<file path="src/rtl/pattern_det_ctrl_if.sv">
// Serial bit stream and match event channel of the pattern detection controller.
// slave = detector side, master = bit source / event consumer side.
interface pattern_det_ctrl_if #(
    parameter int unsigned WIN_W = 8
);
    logic             in;
    logic             in_vld;
    logic             in_rdy;
    logic             evt_vld;
    logic             evt_rdy;
    logic [WIN_W-1:0] evt_pos;

    modport slave (
        input  in, in_vld, evt_rdy,
        output in_rdy, evt_vld, evt_pos
    );

    modport master (
        output in, in_vld, evt_rdy,
        input  in_rdy, evt_vld, evt_pos
    );
endinterface

</file>
<file path="src/rtl/pattern_det_ctrl.sv">
// Serial pattern detection run controller: arms on start, counts matches, ends on target/window/abort.
// Optional macro PDC_NO_OVERLAP_EN: a match clears the shift register so detections never share bits.
module pattern_det_ctrl #(
    parameter int unsigned PAT_W = 3,
    parameter int unsigned CNT_W = 8,
    parameter int unsigned WIN_W = 8
) (
    input  logic                 clk,
    input  logic                 rst,
    input  logic                 start,
    input  logic                 abort,
    input  logic [PAT_W-1:0]     cfg_pattern,
    input  logic [CNT_W-1:0]     cfg_target,
    input  logic [WIN_W-1:0]     cfg_window,
    pattern_det_ctrl_if.slave    bus,
    output logic [CNT_W-1:0]     match_cnt,
    output logic                 busy,
    output logic                 done,
    output logic                 timeout
);
    localparam int unsigned FILL_W = $clog2(PAT_W + 1);

    typedef enum logic [1:0] {IDLE, ARMED, HOLD, DONE} state_e;

    state_e             state_q, state_d;
    logic [PAT_W-1:0]   pat_q, pat_d;
    logic [CNT_W-1:0]   tgt_q, tgt_d;
    logic [WIN_W-1:0]   win_q, win_d;
    logic [PAT_W-1:0]   shreg_q, shreg_d;
    logic [FILL_W-1:0]  fill_q, fill_d;
    logic [WIN_W-1:0]   bit_cnt_q, bit_cnt_d;
    logic [CNT_W-1:0]   match_cnt_q, match_cnt_d;
    logic [WIN_W-1:0]   evt_pos_q, evt_pos_d;
    logic               evt_vld_q, evt_vld_d;
    logic               in_rdy_q, in_rdy_d;
    logic               busy_q, busy_d;
    logic               done_q, done_d;
    logic               timeout_q, timeout_d;

    logic [PAT_W-1:0]   shreg_nxt;
    logic [FILL_W-1:0]  fill_nxt;
    logic [WIN_W-1:0]   bit_nxt;
    logic               hit;

    // Next-state and registered-output logic
    always_comb begin
        state_d     = state_q;
        pat_d       = pat_q;
        tgt_d       = tgt_q;
        win_d       = win_q;
        shreg_d     = shreg_q;
        fill_d      = fill_q;
        bit_cnt_d   = bit_cnt_q;
        match_cnt_d = match_cnt_q;
        evt_pos_d   = evt_pos_q;
        evt_vld_d   = evt_vld_q;
        timeout_d   = timeout_q;

        shreg_nxt = {shreg_q[PAT_W-2:0], bus.in};
        fill_nxt  = (fill_q == FILL_W'(PAT_W)) ? fill_q : fill_q + FILL_W'(1);
        bit_nxt   = bit_cnt_q + WIN_W'(1);
        hit       = (fill_nxt == FILL_W'(PAT_W)) && (shreg_nxt == pat_q);

        case (state_q)
            IDLE: begin
                if (start && !abort) begin
                    pat_d       = cfg_pattern;
                    tgt_d       = cfg_target;
                    win_d       = cfg_window;
                    shreg_d     = '0;
                    fill_d      = '0;
                    bit_cnt_d   = '0;
                    match_cnt_d = '0;
                    timeout_d   = 1'b0;
                    state_d     = ARMED;
                end
            end
            ARMED: begin
                if (bus.in_vld && in_rdy_q) begin
                    shreg_d   = shreg_nxt;
                    fill_d    = fill_nxt;
                    bit_cnt_d = bit_nxt;
                    // A match on the final window bit wins over the timeout
                    if (hit) begin
                        evt_vld_d   = 1'b1;
                        evt_pos_d   = bit_cnt_q;
                        match_cnt_d = match_cnt_q + CNT_W'(1);
                        state_d     = HOLD;
`ifdef PDC_NO_OVERLAP_EN
                        shreg_d     = '0;
                        fill_d      = '0;
`endif
                    end else if (win_q != '0 && bit_nxt == win_q) begin
                        timeout_d = 1'b1;
                        state_d   = DONE;
                    end
                end
            end
            HOLD: begin
                if (bus.evt_rdy) begin
                    evt_vld_d = 1'b0;
                    if (tgt_q != '0 && match_cnt_q == tgt_q) begin
                        state_d = DONE;
                    end else if (win_q != '0 && bit_cnt_q == win_q) begin
                        timeout_d = 1'b1;
                        state_d   = DONE;
                    end else begin
                        state_d = ARMED;
                    end
                end
            end
            DONE:    state_d = IDLE;
            default: state_d = IDLE;
        endcase

        if (abort) begin
            state_d   = IDLE;
            evt_vld_d = 1'b0;
        end

        in_rdy_d = (state_d == ARMED);
        busy_d   = (state_d != IDLE);
        done_d   = (state_d == DONE);
    end

    // State and output registers
    always_ff @(posedge clk) begin
        if (rst) begin
            state_q     <= IDLE;
            pat_q       <= '0;
            tgt_q       <= '0;
            win_q       <= '0;
            shreg_q     <= '0;
            fill_q      <= '0;
            bit_cnt_q   <= '0;
            match_cnt_q <= '0;
            evt_pos_q   <= '0;
            evt_vld_q   <= 1'b0;
            in_rdy_q    <= 1'b0;
            busy_q      <= 1'b0;
            done_q      <= 1'b0;
            timeout_q   <= 1'b0;
        end else begin
            state_q     <= state_d;
            pat_q       <= pat_d;
            tgt_q       <= tgt_d;
            win_q       <= win_d;
            shreg_q     <= shreg_d;
            fill_q      <= fill_d;
            bit_cnt_q   <= bit_cnt_d;
            match_cnt_q <= match_cnt_d;
            evt_pos_q   <= evt_pos_d;
            evt_vld_q   <= evt_vld_d;
            in_rdy_q    <= in_rdy_d;
            busy_q      <= busy_d;
            done_q      <= done_d;
            timeout_q   <= timeout_d;
        end
    end

    assign bus.in_rdy  = in_rdy_q;
    assign bus.evt_vld = evt_vld_q;
    assign bus.evt_pos = evt_pos_q;
    assign match_cnt   = match_cnt_q;
    assign busy        = busy_q;
    assign done        = done_q;
    assign timeout     = timeout_q;
endmodule

</file>
<file path="src/flat_wrapper.sv">
// flat-port wrapper written by rule: the top's interface ports become plain ports
module pattern_det_ctrl_flat 
#(
    parameter int unsigned PAT_W = 3,
    parameter int unsigned CNT_W = 8,
    parameter int unsigned WIN_W = 8
)
  (clk, rst, start, abort, cfg_pattern, cfg_target, cfg_window, match_cnt, busy, done, timeout, bus_in, bus_in_vld, bus_evt_rdy, bus_in_rdy, bus_evt_vld, bus_evt_pos);
  pattern_det_ctrl_if #(.WIN_W(WIN_W)) bus_i ();
  input  logic clk;
  input  logic rst;
  input  logic start;
  input  logic abort;
  input  logic [PAT_W-1:0] cfg_pattern;
  input  logic [CNT_W-1:0] cfg_target;
  input  logic [WIN_W-1:0] cfg_window;
  output logic [CNT_W-1:0] match_cnt;
  output logic busy;
  output logic done;
  output logic timeout;
  input wire logic [$bits(bus_i.in)-1:0] bus_in;
  input wire logic [$bits(bus_i.in_vld)-1:0] bus_in_vld;
  input wire logic [$bits(bus_i.evt_rdy)-1:0] bus_evt_rdy;
  output wire logic [$bits(bus_i.in_rdy)-1:0] bus_in_rdy;
  output wire logic [$bits(bus_i.evt_vld)-1:0] bus_evt_vld;
  output wire logic [$bits(bus_i.evt_pos)-1:0] bus_evt_pos;
  assign bus_i.in = bus_in;
  assign bus_i.in_vld = bus_in_vld;
  assign bus_i.evt_rdy = bus_evt_rdy;
  assign bus_in_rdy = bus_i.in_rdy;
  assign bus_evt_vld = bus_i.evt_vld;
  assign bus_evt_pos = bus_i.evt_pos;
  pattern_det_ctrl #(.PAT_W(PAT_W), .CNT_W(CNT_W), .WIN_W(WIN_W)) u_core (.clk(clk), .rst(rst), .start(start), .abort(abort), .cfg_pattern(cfg_pattern), .cfg_target(cfg_target), .cfg_window(cfg_window), .bus(bus_i), .match_cnt(match_cnt), .busy(busy), .done(done), .timeout(timeout));
endmodule
</file>
<file path="config.mk">
export PLATFORM = asap7
export DESIGN_NAME = pattern_det_ctrl_flat
export DESIGN_NICKNAME = d
export VERILOG_FILES = /design/src/rtl/pattern_det_ctrl_if.sv /design/src/rtl/pattern_det_ctrl.sv /design/src/flat_wrapper.sv
export SDC_FILE = /design/constraint.sdc
export NUM_CORES = 1
export LEC_CHECK = 0
export ABC_CLOCK_PERIOD_IN_PS = 384
export BUFFER_PORTS_ARGS = -buffer_cell BUFx2_ASAP7_75t_R
export CAP_MARGIN = 20
export CELL_PAD_IN_SITES_DETAIL_PLACEMENT = 1
export CELL_PAD_IN_SITES_GLOBAL_PLACEMENT = 1
export CORE_MARGIN = 1.5
export CORE_UTILIZATION = 49
export CORNER = BC
export CTS_CLUSTER_SIZE = 25
export DETAILED_ROUTE_END_ITERATION = 7
export PLACE_DENSITY = 0.95
export SLEW_MARGIN = 30
export SYNTH_ARGS = -nofsm -noshare
export SYNTH_HDL_FRONTEND = slang
export SYNTH_SLANG_ARGS = --single-unit
</file>
<file path="constraint.sdc">
# times in ps, capacitances in fF
create_clock -name clk -period 384 [get_ports clk]
set_input_delay 19.2 -clock clk [delete_from_list [all_inputs] [get_ports clk]]
set_output_delay 19.2 -clock clk [all_outputs]
set_load 2 [all_outputs]
</file>
==> impl_metrics.csv, run 1 <==
group,metric,value,unit
power_and_ir_drop,power.leakage,29.8,nW
die,coreArea,81.8,sq um
logic_synthesis,syn_nets,342,
logic_synthesis,syn_area_per_cell,0.131,sq um
drt,vias_per_cell,6.67,
sta,setup-tns-final,0,ps
drt,drt_iter0_drc,55,
place,place_hpwl,669,microns
power_and_ir_drop,p_sw,0.108,mW
logic_synthesis,synth_cells,316,
sta,fin_crit,240,ps
power_and_ir_drop,sequentialPowerShare,0.578,
grt,top_usage_layer,"M2",
power_and_ir_drop,switching_share,0.276,
setup_path,cp.required,424,ps
die,rows,33,
layout,nets,393,
logic_synthesis,synthSimpleGateAreaFrac,0.252,
logic_synthesis,ys_ff_latch,54,
setup_path,crit_chain,"OR5x1 -> OA211x2 -> AOI211x1 -> OR2x2 -> OA211x2 -> AND2x4",
clock_tree,cts_max_level,2,
sta,setup-violations-final,0,
layout,drive_gt1_frac,0.438,
layout,area_growth,14.0,%
setup_path,critPathMaxStageDelay,75,ps
sta,period_share,0.625,
logic_synthesis,synth-compound-area-share,0.197,
grt,use_m3,0.158,
logic_synthesis,syn_area,41.5,sq um
setup_path,startpoint_type,"flop",
setup_path,critPathKind,"flop to flop",
clock_tree,post_cts_resized,0,
place,io_buffers,46,
grt,use_m2,0.162,
clock_tree,clk_pin_slew_worst_paths,37,ps
logic_synthesis,post-synth-top-count-cell,"DFFHQNx1",
die,die_area,149,sq um
drt,wirelength,908,microns
grt,grtUsagem4,0.0210,
sta,clock_skew,6.99,ps
setup_path,endpoint_kind,"flop",
sta,rsz0062_at_grt,"false",
min_path,hold_path.class,"primary input to flop",
logic_synthesis,ys_types,34,
sta,tightestPinTransition,118,ps
drt,detail-route-antenna-nets,0,
clock_tree,cts.sinks,54,
power_and_ir_drop,p_per_area,8270,nW/um^2
power_and_ir_drop,power_frac_clock,0.259,
grt,track_usage,0.0746,
logic_synthesis,synth_xor_area_frac,0.0902,
logic_synthesis,synth_warnings,1,
place,gp_congestion,0.551,
logic_synthesis,yosys.area.top_type_share,0.379,
setup_path,worstPathMaxFanout,13,
logic_synthesis,seq_area_frac_synth,0.379,
logic_synthesis,synth.largest_area_cell,"DFFHQNx1",
run,drv_cap,0,
power_and_ir_drop,ir_drop,2260,uV
clock_tree,cts_setup_buffers,0,
grt,grt_max_degree,37,
setup_path,cp_slowest_cell,"DFFHQNx1",
logic_synthesis,synth_area_leaders,"DFFHQNx1 (38%), OA211x2 (9.3%), NAND2x1 (6.3%), XOR2x2 (5.8%), INVx1 (4.0%)",
grt,grt_pass1_wl,1.46,mm
die,die_w,12.2,microns
power_and_ir_drop,p_comb_frac,0.164,
sta,fmax,4170,MHz
grt,grt_pass1_vias,2930,
setup_path,critPathMostFrequentCell,"OA211x2",
clock_tree,clk_latency,46,ps
clock_tree,cts_tree,"built",
die,ioPinCount,47,
clock_tree,cts_buffer_depth,2,
die,initial_core_util,0.508,
sta,finalHoldViolations,0,
drt,vias,2894,
sta,slew_viol_final,0,
outcome,status,"finished, final reports clean",
grt,grt-ovfl-total,0,
layout,diodes,0,
clock_tree,cts_made_buffers,5,
power_and_ir_drop,internal_power,0.283,mW
drt,drcViolationCount,0,
sta,max-slew-margin-rel,0.630,
logic_synthesis,synth_adder_area_share,0,
clock_tree,root_buffer,"BUFx2",
layout,fillCellCount,601,
drt,first_pass_iters,4,
setup_path,cp.arrival,280,ps
setup_path,r2r_slack,144,ps
logic_synthesis,synth_flop_cell,"DFFHQNx1",
drt,wl_per_cell,2.09,microns
die,die_height,12.2,microns
logic_synthesis,synth_comb_area_leader,"simple AND/OR/NAND/NOR gates",
logic_synthesis,async_flop_share,0,
logic_synthesis,ys_top_cells_by_count,"DFFHQNx1 (54), INVx1 (38), OA211x2 (33)",
sta,whs,1.21,ps
==> layout by cell type (no fill, tap or decap), types with 3 or more instances in the layout <==
cell type,count
NAND2x1,30
BUFx2,69
AOI211x1,3
DFFHQNx1,54
XNOR2x2,4
AND3x1,8
OR3x1,15
AND2x2,10
XOR2x2,15
OAI21x1,8
OA21x2,7
AND4x1,3
XNOR2x1,3
OR4x1,11
OR2x2,11
INVx1,38
OA211x2,33
AOI21x1,5
AO21x1,6
NOR2x1,13
==> timing repair <==
action	4_1_cts	5_1_grt
hold buffers	17	1
endpoints found under the hold margin	23	1
endpoints found under the setup margin	0	0
==> cell type report <==
class / instances / area, sq um / area share
Clock buffer: 6 / 0.481 / 0.0102
Timing Repair Buffer: 65 / 4.75 / 0.100
Inverter: 38 / 1.66 / 0.0351
Multi-Input combinational cell: 203 / 22.4 / 0.473
Clock inverter: 2 / 0.394 / 0.00832
Tap cell: 66 / 1.92 / 0.0407
Sequential cell: 54 / 15.7 / 0.333
==> final timing paths <==
check / start / endpoint / cells past startpoint
setup / recovery: u_core.bit_cnt_q[0]$_SDFFE_PP0P_ / u_core.bus.in_rdy$_SDFF_PP0_ / 6
hold / removal: abort / u_core.bus.evt_vld$_SDFFE_PP0P_ / 3
setup reg to reg: u_core.bit_cnt_q[0]$_SDFFE_PP0P_ / u_core.bus.in_rdy$_SDFF_PP0_ / 6
hold reg to reg: u_core.match_cnt[6]$_SDFFE_PP0P_ / u_core.match_cnt[6]$_SDFFE_PP0P_ / 1
==> cell families (layout without fill, tap and decap cells) <==
kind of cell              Yosys count  in the layout
DFF                                54             54
AOI/OAI and AO/OA                  68             68
and+or+nand+nor                   112            112
buffers and inverters              59            111
xor gates and xnor gates           23             23
==> power groups by stage <==
| stage | Sequential (mW) | Clock [mW] | Combinational (mW) |
|---|---|---|---|
| 3_3_place_gp | 0.234 | 0 | 0.0584 |
| 2_1_floorplan | 0.232 | 0 | 0.0502 |
| 5_1_grt | 0.227 | 0.108 | 0.0667 |
| 4_1_cts | 0.226 | 0.101 | 0.0635 |
| 6_report | 0.226 | 0.101 | 0.0641 |
| 3_5_place_dp | 0.234 | 0 | 0.0594 |
==> routing by layer <==
| layer | up-vias | wire [microns] |
|---|---|---|
| M1 | 1163 | - |
| M7 | - | 0 |
| M6 | 0 | 0 |
| M5 | 0 | 36 |
| M4 | 38 | 67 |
| M3 | 132 | 456 |
| M2 | 1561 | 347 |
==> flip-flops by register name, summed over array words and instances (netlist names) <==
signal / count
u_core.pat_q: 3
u_core.done: 1
u_core.shreg_q: 2
u_core.match_cnt: 8
u_core.tgt_q: 8
u_core.win_q: 8
u_core.busy: 1
u_core.bus.in_rdy: 1
u_core.bit_cnt_q: 8
u_core.bus.evt_vld: 1
u_core.state_q: 2
u_core.fill_q: 2
u_core.timeout: 1
u_core.bus.evt_pos: 8
==> metrics by stage <==
step                       util  power (mW)  instance area (sq um)  setup slack [ps]  std cells
final                     0.579       0.392                   47.3               144        434
after global routing      0.579       0.401                   47.3               137        434
after CTS                 0.578       0.391                   47.3               144        433
after detailed placement  0.552       0.293                   45.2               142        408
after global placement    0.552       0.292                   45.2               147        408
after floorplan               -       0.283                   41.5               165        316
==> critical path: cells and delay by family (launching register included) <==
kind | cells | cell delay [ps]
compound gates | 3 | 71
simple gates | 3 | 90
flops | 1 | 75
(Power assumes the default switching activity.)
==> run 2, diff against run 1 <==
--- a/config.mk
+++ b/config.mk
@@ -5,17 +5,17 @@
 export SDC_FILE = /design/constraint.sdc
 export NUM_CORES = 1
 export LEC_CHECK = 0
-export ABC_CLOCK_PERIOD_IN_PS = 384
+export ABC_CLOCK_PERIOD_IN_PS = 211
 export BUFFER_PORTS_ARGS = -buffer_cell BUFx2_ASAP7_75t_R
 export CAP_MARGIN = 20
 export CELL_PAD_IN_SITES_DETAIL_PLACEMENT = 1
 export CELL_PAD_IN_SITES_GLOBAL_PLACEMENT = 1
 export CORE_MARGIN = 1.5
-export CORE_UTILIZATION = 49
+export CORE_UTILIZATION = 41
 export CORNER = BC
 export CTS_CLUSTER_SIZE = 25
 export DETAILED_ROUTE_END_ITERATION = 7
-export PLACE_DENSITY = 0.95
+export PLACE_DENSITY = 0.88
 export SLEW_MARGIN = 30
 export SYNTH_ARGS = -nofsm -noshare
 export SYNTH_HDL_FRONTEND = slang
==> constraint.sdc (replaced) <==
# times in ps, capacitances in fF
create_clock -name clk -period 211 [get_ports clk]
set_input_delay 10.55 -clock clk [delete_from_list [all_inputs] [get_ports clk]]
set_output_delay 10.55 -clock clk [all_outputs]
set_load 2 [all_outputs]
==> run 2 against run 1 <==
The flow now finishes with violations (setup timing). Critical path type unchanged. Hold slack gained 1.3 ps. Global-route usage fell by 0.53 points. Highest routed layer unchanged. Non-clock buffer count increased by 60. Largest cell class unchanged. Critical path depth is the same.
==> impl_metrics.csv, run 2 (same netlist as run 1, synthesis figures left out) <==
group,metric,value,unit
outcome,status,"finished with violations",
outcome,violations,"setup timing",
layout,area_growth,26.2,%
die,rows,36,
sta,fin_crit,213,ps
power_and_ir_drop,internal_power,0.528,mW
power_and_ir_drop,ir_drop,3850,uV
grt,grt_max_degree,30,
clock_tree,cts_tree,"built",
setup_path,cp_slowest_cell,"DFFHQNx1",
layout,fillCellCount,697,
setup_path,cp.required,245,ps
drt,wl_m4,55,microns
drt,wl_per_cell,1.91,microns
layout,nets,453,
drt,highest_layer,"M5",
layout,final_cell_mix,"BUFx2 (93), DFFHQNx1 (54), INVx1 (37)",
drt,wl_m3,512,microns
die,die_w,13.1,microns
grt,grt-ovfl-total,0,
die,initial_core_util,0.425,
setup_path,crit_end,"u_core.busy$_SDFF_PP0_",
grt,grt_pass1_wl,1.53,mm
drt,drt_iter0_drc,91,
sta,fmax,4700,MHz
sta,rsz0062_at_grt,"true",
power_and_ir_drop,sequentialPowerShare,0.553,
drt,wl_m2,358,microns
setup_path,cp.arrival,247,ps
power_and_ir_drop,switching_share,0.287,
sta,setup-tns-final,-2.43,ps
clock_tree,cts_max_level,2,
setup_path,reg2reg_from,"u_core.bit_cnt_q[1]$_SDFFE_PP0P_",
grt,grt_pass1_vias,3200,
setup_path,critPathMostFrequentCell,"OR4x1",
drt,vias_per_cell,6.36,
setup_path,crit_chain,"XOR2x2 -> OR4x1 -> OR4x1 -> AO31x2 -> OA211x2 -> OAI21x1",
run,drv_cap,0,
sta,max-slew-margin-rel,0.830,
power_and_ir_drop,finalPower,0.741,mW
clock_tree,cts_made_buffers,5,
place,gp_congestion,0.542,
power_and_ir_drop,power.leakage,36.1,nW
sta,tightestPinTransition,54.3,ps
setup_path,r2r_cells,6,
place,dp.cells,445,
layout,final_cells,500,
layout,diodes,0,
die,ioPinCount,47,
power_and_ir_drop,p_sw,0.213,mW
power_and_ir_drop,p_per_area,14100,nW/um^2
drt,detail-route-antenna-nets,0,
place,place_hpwl,724,microns
sta,clock_skew,7.97,ps
place,post_dp_cell_area,48.2,sq um
power_and_ir_drop,power_frac_clock,0.258,
setup_path,regToRegEndpoint,"u_core.busy$_SDFF_PP0_",
clock_tree,root_buffer,"BUFx2",
sta,period_share,1.01,
drt,first_pass_iters,4,
setup_path,worstPathMaxFanout,5,
die,die_area,171,sq um
layout,finalInstanceArea,52.4,sq um
setup_path,startpoint_type,"flop",
sta,setup-violations-final,2,
setup_path,r2r_slack,-2,ps
setup_path,crit_path_start,"u_core.bit_cnt_q[1]$_SDFFE_PP0P_",
place,io_buffers,46,
clock_tree,cts_buffer_depth,2,
power_and_ir_drop,p_comb_frac,0.189,
sta,finalHoldViolations,0,
layout,drive_gt1_frac,0.521,
grt,track_usage,0.0693,
setup_path,critPathKind,"flop to flop",
clock_tree,clk_pin_slew_worst_paths,46,ps
drt,wirelength,953,microns
clock_tree,clk_latency,48,ps
min_path,hold_path.class,"primary input to flop",
sta,worst_slack,-1.86,ps
drt,vias,3182,
sta,slew_viol_final,0,
setup_path,endpoint_kind,"flop",
setup_path,critPathMaxStageDelay,55,ps
drt,drcViolationCount,0,
die,coreArea,97.6,sq um
layout,mostFrequentLayoutCell,"BUFx2",
die,die_height,13.1,microns
clock_tree,cts.sinks,54,
[run 2: metal layers]
metal | track usage | vias to the layer above
M1 | - | 1283
M2 | 0.140 | 1746
M3 | 0.158 | 119
M4 | 0.0197 | 34
M5 | 0.0146 | 0
M6 | 0 | 0
M7 | 0 | -
[run 2: how the worst min path moves through the flow]
stage	startpoint	endpoint	slack [ps]	depth (start not counted)
finish	cfg_target[0]	u_core.tgt_q[0]$_SDFFE_PP0P_	3	4
global route	cfg_target[0]	u_core.tgt_q[0]$_SDFFE_PP0P_	0.3	4
CTS	abort	u_core.bus.evt_vld$_SDFFE_PP0P_	2	4
detailed placement	rst	u_core.bit_cnt_q[5]$_SDFFE_PP0P_	32	2
global placement	rst	u_core.bit_cnt_q[5]$_SDFFE_PP0P_	32	2
floorplan	cfg_pattern[0]	u_core.pat_q[0]$_SDFFE_PP0P_	22	1
[run 2: per-stage QoR]
stage | setup WS (ps) | utilization | hold slack, ps
finish | -1.86 | 0.537 | 2.51
global route | -5.54 | 0.537 | 0.278
CTS | 0.127 | 0.533 | 1.70
detailed placement | 0.653 | 0.494 | 32.1
global placement | 4.42 | 0.494 | 31.6
floorplan | -7.82 | - | 21.6
[run 2: cell type report]
cell class                      count  area, sq um  area share
Multi-Input combinational cell    203         22.4       0.427
Sequential cell                    54         15.7       0.300
Timing Repair Buffer              125         9.83       0.187
Tap cell                           72         2.10      0.0401
Inverter                           38         1.68      0.0320
Clock buffer                        5        0.365     0.00695
Clock inverter                      3        0.306     0.00584
[run 2: worst max-delay path, delay by kind of cell (launching register included)]
family                    cells  cell delay [ps]
AOI/OAI and AO/OA             3               59
and+or+nand+nor               2               57
DFF                           1               55
xor gates and xnor gates      1               30
[run 2: what timing repair did]
item | in CTS | in global routing
pin swaps | 2 | 4
setup buffers | 2 | 4
gates resized for setup | 1 | 0
hold buffers | 40 | 2
endpoints found under the setup margin | 4 | 6
gates cloned | 0 | 0
endpoints found under the hold margin | 30 | 2
[run 2: power by group through the flow]
stage	registers, mW	clock network (mW)	logic (mW)
after floorplan	0.423	0	0.0914
after global placement	0.424	0	0.117
after detailed placement	0.424	0	0.118
after CTS	0.410	0.193	0.136
after global routing	0.412	0.204	0.145
final	0.410	0.191	0.140
==> run 3, diff against run 2 <==
--- a/config.mk
+++ b/config.mk
@@ -5,6 +5,7 @@
 export SDC_FILE = /design/constraint.sdc
 export NUM_CORES = 1
 export LEC_CHECK = 0
+export ABC_AREA = 1
 export ABC_CLOCK_PERIOD_IN_PS = 211
 export BUFFER_PORTS_ARGS = -buffer_cell BUFx2_ASAP7_75t_R
 export CAP_MARGIN = 20
@@ -15,7 +16,7 @@
 export CORNER = BC
 export CTS_CLUSTER_SIZE = 25
 export DETAILED_ROUTE_END_ITERATION = 7
-export PLACE_DENSITY = 0.88
+export PLACE_DENSITY = 0.87
 export SLEW_MARGIN = 30
 export SYNTH_ARGS = -nofsm -noshare
 export SYNTH_HDL_FRONTEND = slang
==> run 3 against run 2 <==
Largest cell class unchanged. Setup slack better by 11 ps. Critical path depth grew 3. The run now ends clean. Cell area rose by 4.8%. Area after synthesis rose by 7.7%. Critical endpoint is now u_core.match_cnt[6]$_SDFFE_PP0P_. Cell count rose by 6.2%. Fmax up 5.5%. Highest routed layer unchanged.
==> impl_metrics.csv, run 3 <==
group,metric,value,unit
logic_synthesis,synthSimpleGateAreaFrac,0.265,
sta,fin_crit,202,ps
die,die_w,13.4,microns
grt,grt-ovfl-total,0,
sta,period_share,0.956,
drt,drcViolationCount,0,
die,die_area,181,sq um
setup_path,cp.required,245,ps
sta,whs,5.26,ps
setup_path,endpoint_kind,"flop",
place,place_hpwl,698,microns
logic_synthesis,ys_ff_latch,54,
logic_synthesis,ys_types,31,
grt,grt_pass1_wl,1.45,mm
clock_tree,cts.sinks,54,
die,ioPinCount,47,
sta,finalHoldViolations,0,
place,dp_slack,3.38,ps
logic_synthesis,seq_area_frac_synth,0.352,
power_and_ir_drop,ir_drop,4970,uV
place,gp_congestion,0.541,
logic_synthesis,synth_cells,352,
grt,grt_max_degree,38,
drt,vias,3162,
layout,diodes,0,
sta,tightestPinTransition,77.9,ps
clock_tree,cts_setup_buffers,0,
drt,drt_iter0_drc,80,
die,rows,38,
die,die_height,13.4,microns
logic_synthesis,yosys.area.top_type_share,0.352,
logic_synthesis,async_flop_share,0,
layout,mostFrequentLayoutCell,"BUFx2",
place,post_dp_cell_area,50.8,sq um
drt,detail-route-antenna-nets,0,
min_path,hold_path.class,"primary input to flop",
logic_synthesis,synth_area_leaders,"DFFHQNx1 (35%), NAND2x1 (9.2%), XOR2x2 (6.5%), OA21x2 (6.4%), NOR2x1 (5.5%)",
grt,track_usage,0.0618,
logic_synthesis,syn_nets,378,
logic_synthesis,synth_warnings,1,
setup_path,cp.arrival,236,ps
logic_synthesis,post-synth-top-count-cell,"DFFHQNx1",
power_and_ir_drop,p_per_area,14400,nW/um^2
clock_tree,clk_latency,44,ps
sta,setup-violations-final,0,
drt,vias_per_cell,5.95,
sta,clock_skew,4.27,ps
layout,area_growth,22.8,%
drt,wl_per_cell,1.67,microns
logic_synthesis,synth-compound-area-share,0.207,
place,io_buffers,46,
die,initial_core_util,0.418,
clock_tree,cts_buffer_depth,2,
drt,wirelength,889,microns
sta,setup-tns-final,0,ps
layout,drive_gt1_frac,0.501,
die,coreArea,107,sq um
clock_tree,clk_pin_slew_worst_paths,36,ps
sta,rsz0062_at_grt,"false",
setup_path,critPathKind,"flop to flop",
clock_tree,root_buffer,"BUFx2",
run,drv_cap,0,
min_path,hold_depth,4,
sta,worst_slack,9.32,ps
logic_synthesis,synth.largest_area_cell,"DFFHQNx1",
sta,fmax,4960,MHz
clock_tree,cts_made_buffers,5,
logic_synthesis,syn_area_per_cell,0.127,sq um
setup_path,startpoint_type,"flop",
layout,finalInstanceArea,54.9,sq um
clock_tree,cts_max_level,2,
setup_path,r2r_cells,9,
layout,final_cell_mix,"BUFx2 (98), DFFHQNx1 (51), INVx1 (49)",
power_and_ir_drop,finalPower,0.790,mW
outcome,status,"finished, final reports clean",
logic_synthesis,synth_xor_area_frac,0.0971,
logic_synthesis,ys_top_cells_by_count,"DFFHQNx1 (54), INVx1 (49), NAND2x1 (47)",
logic_synthesis,synth_flop_cell,"DFFHQNx1",
power_and_ir_drop,power.leakage,36.3,nW
grt,grt_pass1_vias,3141,
logic_synthesis,synth_adder_area_share,0,
logic_synthesis,synth_comb_area_leader,"simple AND/OR/NAND/NOR gates",
drt,first_pass_iters,2,
layout,nets,480,
sta,max-slew-margin-rel,0.757,
logic_synthesis,syn_area,44.7,sq um
clock_tree,cts_tree,"built",
sta,slew_viol_final,0,
setup_path,worstPathMaxFanout,9,
## run 3: changes by cell type after synthesis, moves of 8 or more
cell | previous run | this run
INVx1 | 38 | 49
OA21x2 | 7 | 28
OA211x2 | 33 | 21
OR4x1 | 11 | 0
NAND2x1 | 30 | 47
OR3x1 | 15 | 0
OR2x2 | 11 | 1
NOR2x1 | 13 | 28
NOR2x2 | 0 | 8
## run 3: layout make-up
type                    instances  area, sq um
clock buffers                   7        0.671
fillers                       774         52.0
flip-flops and latches         54         15.8
multi-input cells             230         25.5
well taps                      76         2.22
repair buffers                104         7.81
inverters                      59         2.87
clock inverters                 1        0.102
## run 3: repair_timing
item / 4_1_cts / 5_1_grt
setup endpoints to repair: 0 / 4
hold endpoints to repair: 26 / 1
hold buffers: 45 / 1
gates resized for setup: 0 / 3
## run 3: path summary, 6_finish.rpt
path	from	end	slack, ps
max	u_core.state_q[1]$_SDFF_PP0_	u_core.match_cnt[6]$_SDFFE_PP0P_	9
min reg2reg	u_core.timeout$_SDFFE_PP0P_	u_core.timeout$_SDFFE_PP0P_	39
max reg2reg	u_core.state_q[1]$_SDFF_PP0_	u_core.match_cnt[6]$_SDFFE_PP0P_	9
min	bus_in	u_core.shreg_q[0]$_SDFFE_PP0P_	5
## run 3: logic make-up after synthesis
| family | count (synthesis) |
|---|---|
| xor+xnor | 27 |
| buf+inv | 68 |
| flops | 54 |
| compound gates | 86 |
| simple gates | 117 |
## run 3: where the power goes
part           switching, mW  internal (mW)
Sequential            0.0151          0.400
Clock                  0.127         0.0756
Combinational         0.0825         0.0894
Total                  0.225          0.565
## run 3: worst max-delay path, cell delays in order (launching register included)
cell and delay (ps):
DFFHQNx1 54, AND2x2 26, NAND2x2 14, INVx2 10, NOR2x2 13, INVx6 10, NAND2x2 18, BUFx3 21
OAI21x1 9, AOI21x1 11
## run 3: layer usage
layer,track usage,routed length [microns]
M7,0,0
M6,0,0
M5,0.0174,24
M4,0.0154,46
M3,0.127,435
M2,0.139,383
## run 3: through the flow
stage / cells / utilization
after floorplan: 352 / -
after global placement: 477 / 0.475
after detailed placement: 477 / 0.475
after CTS: 530 / 0.513
after global routing: 531 / 0.514
final: 531 / 0.514
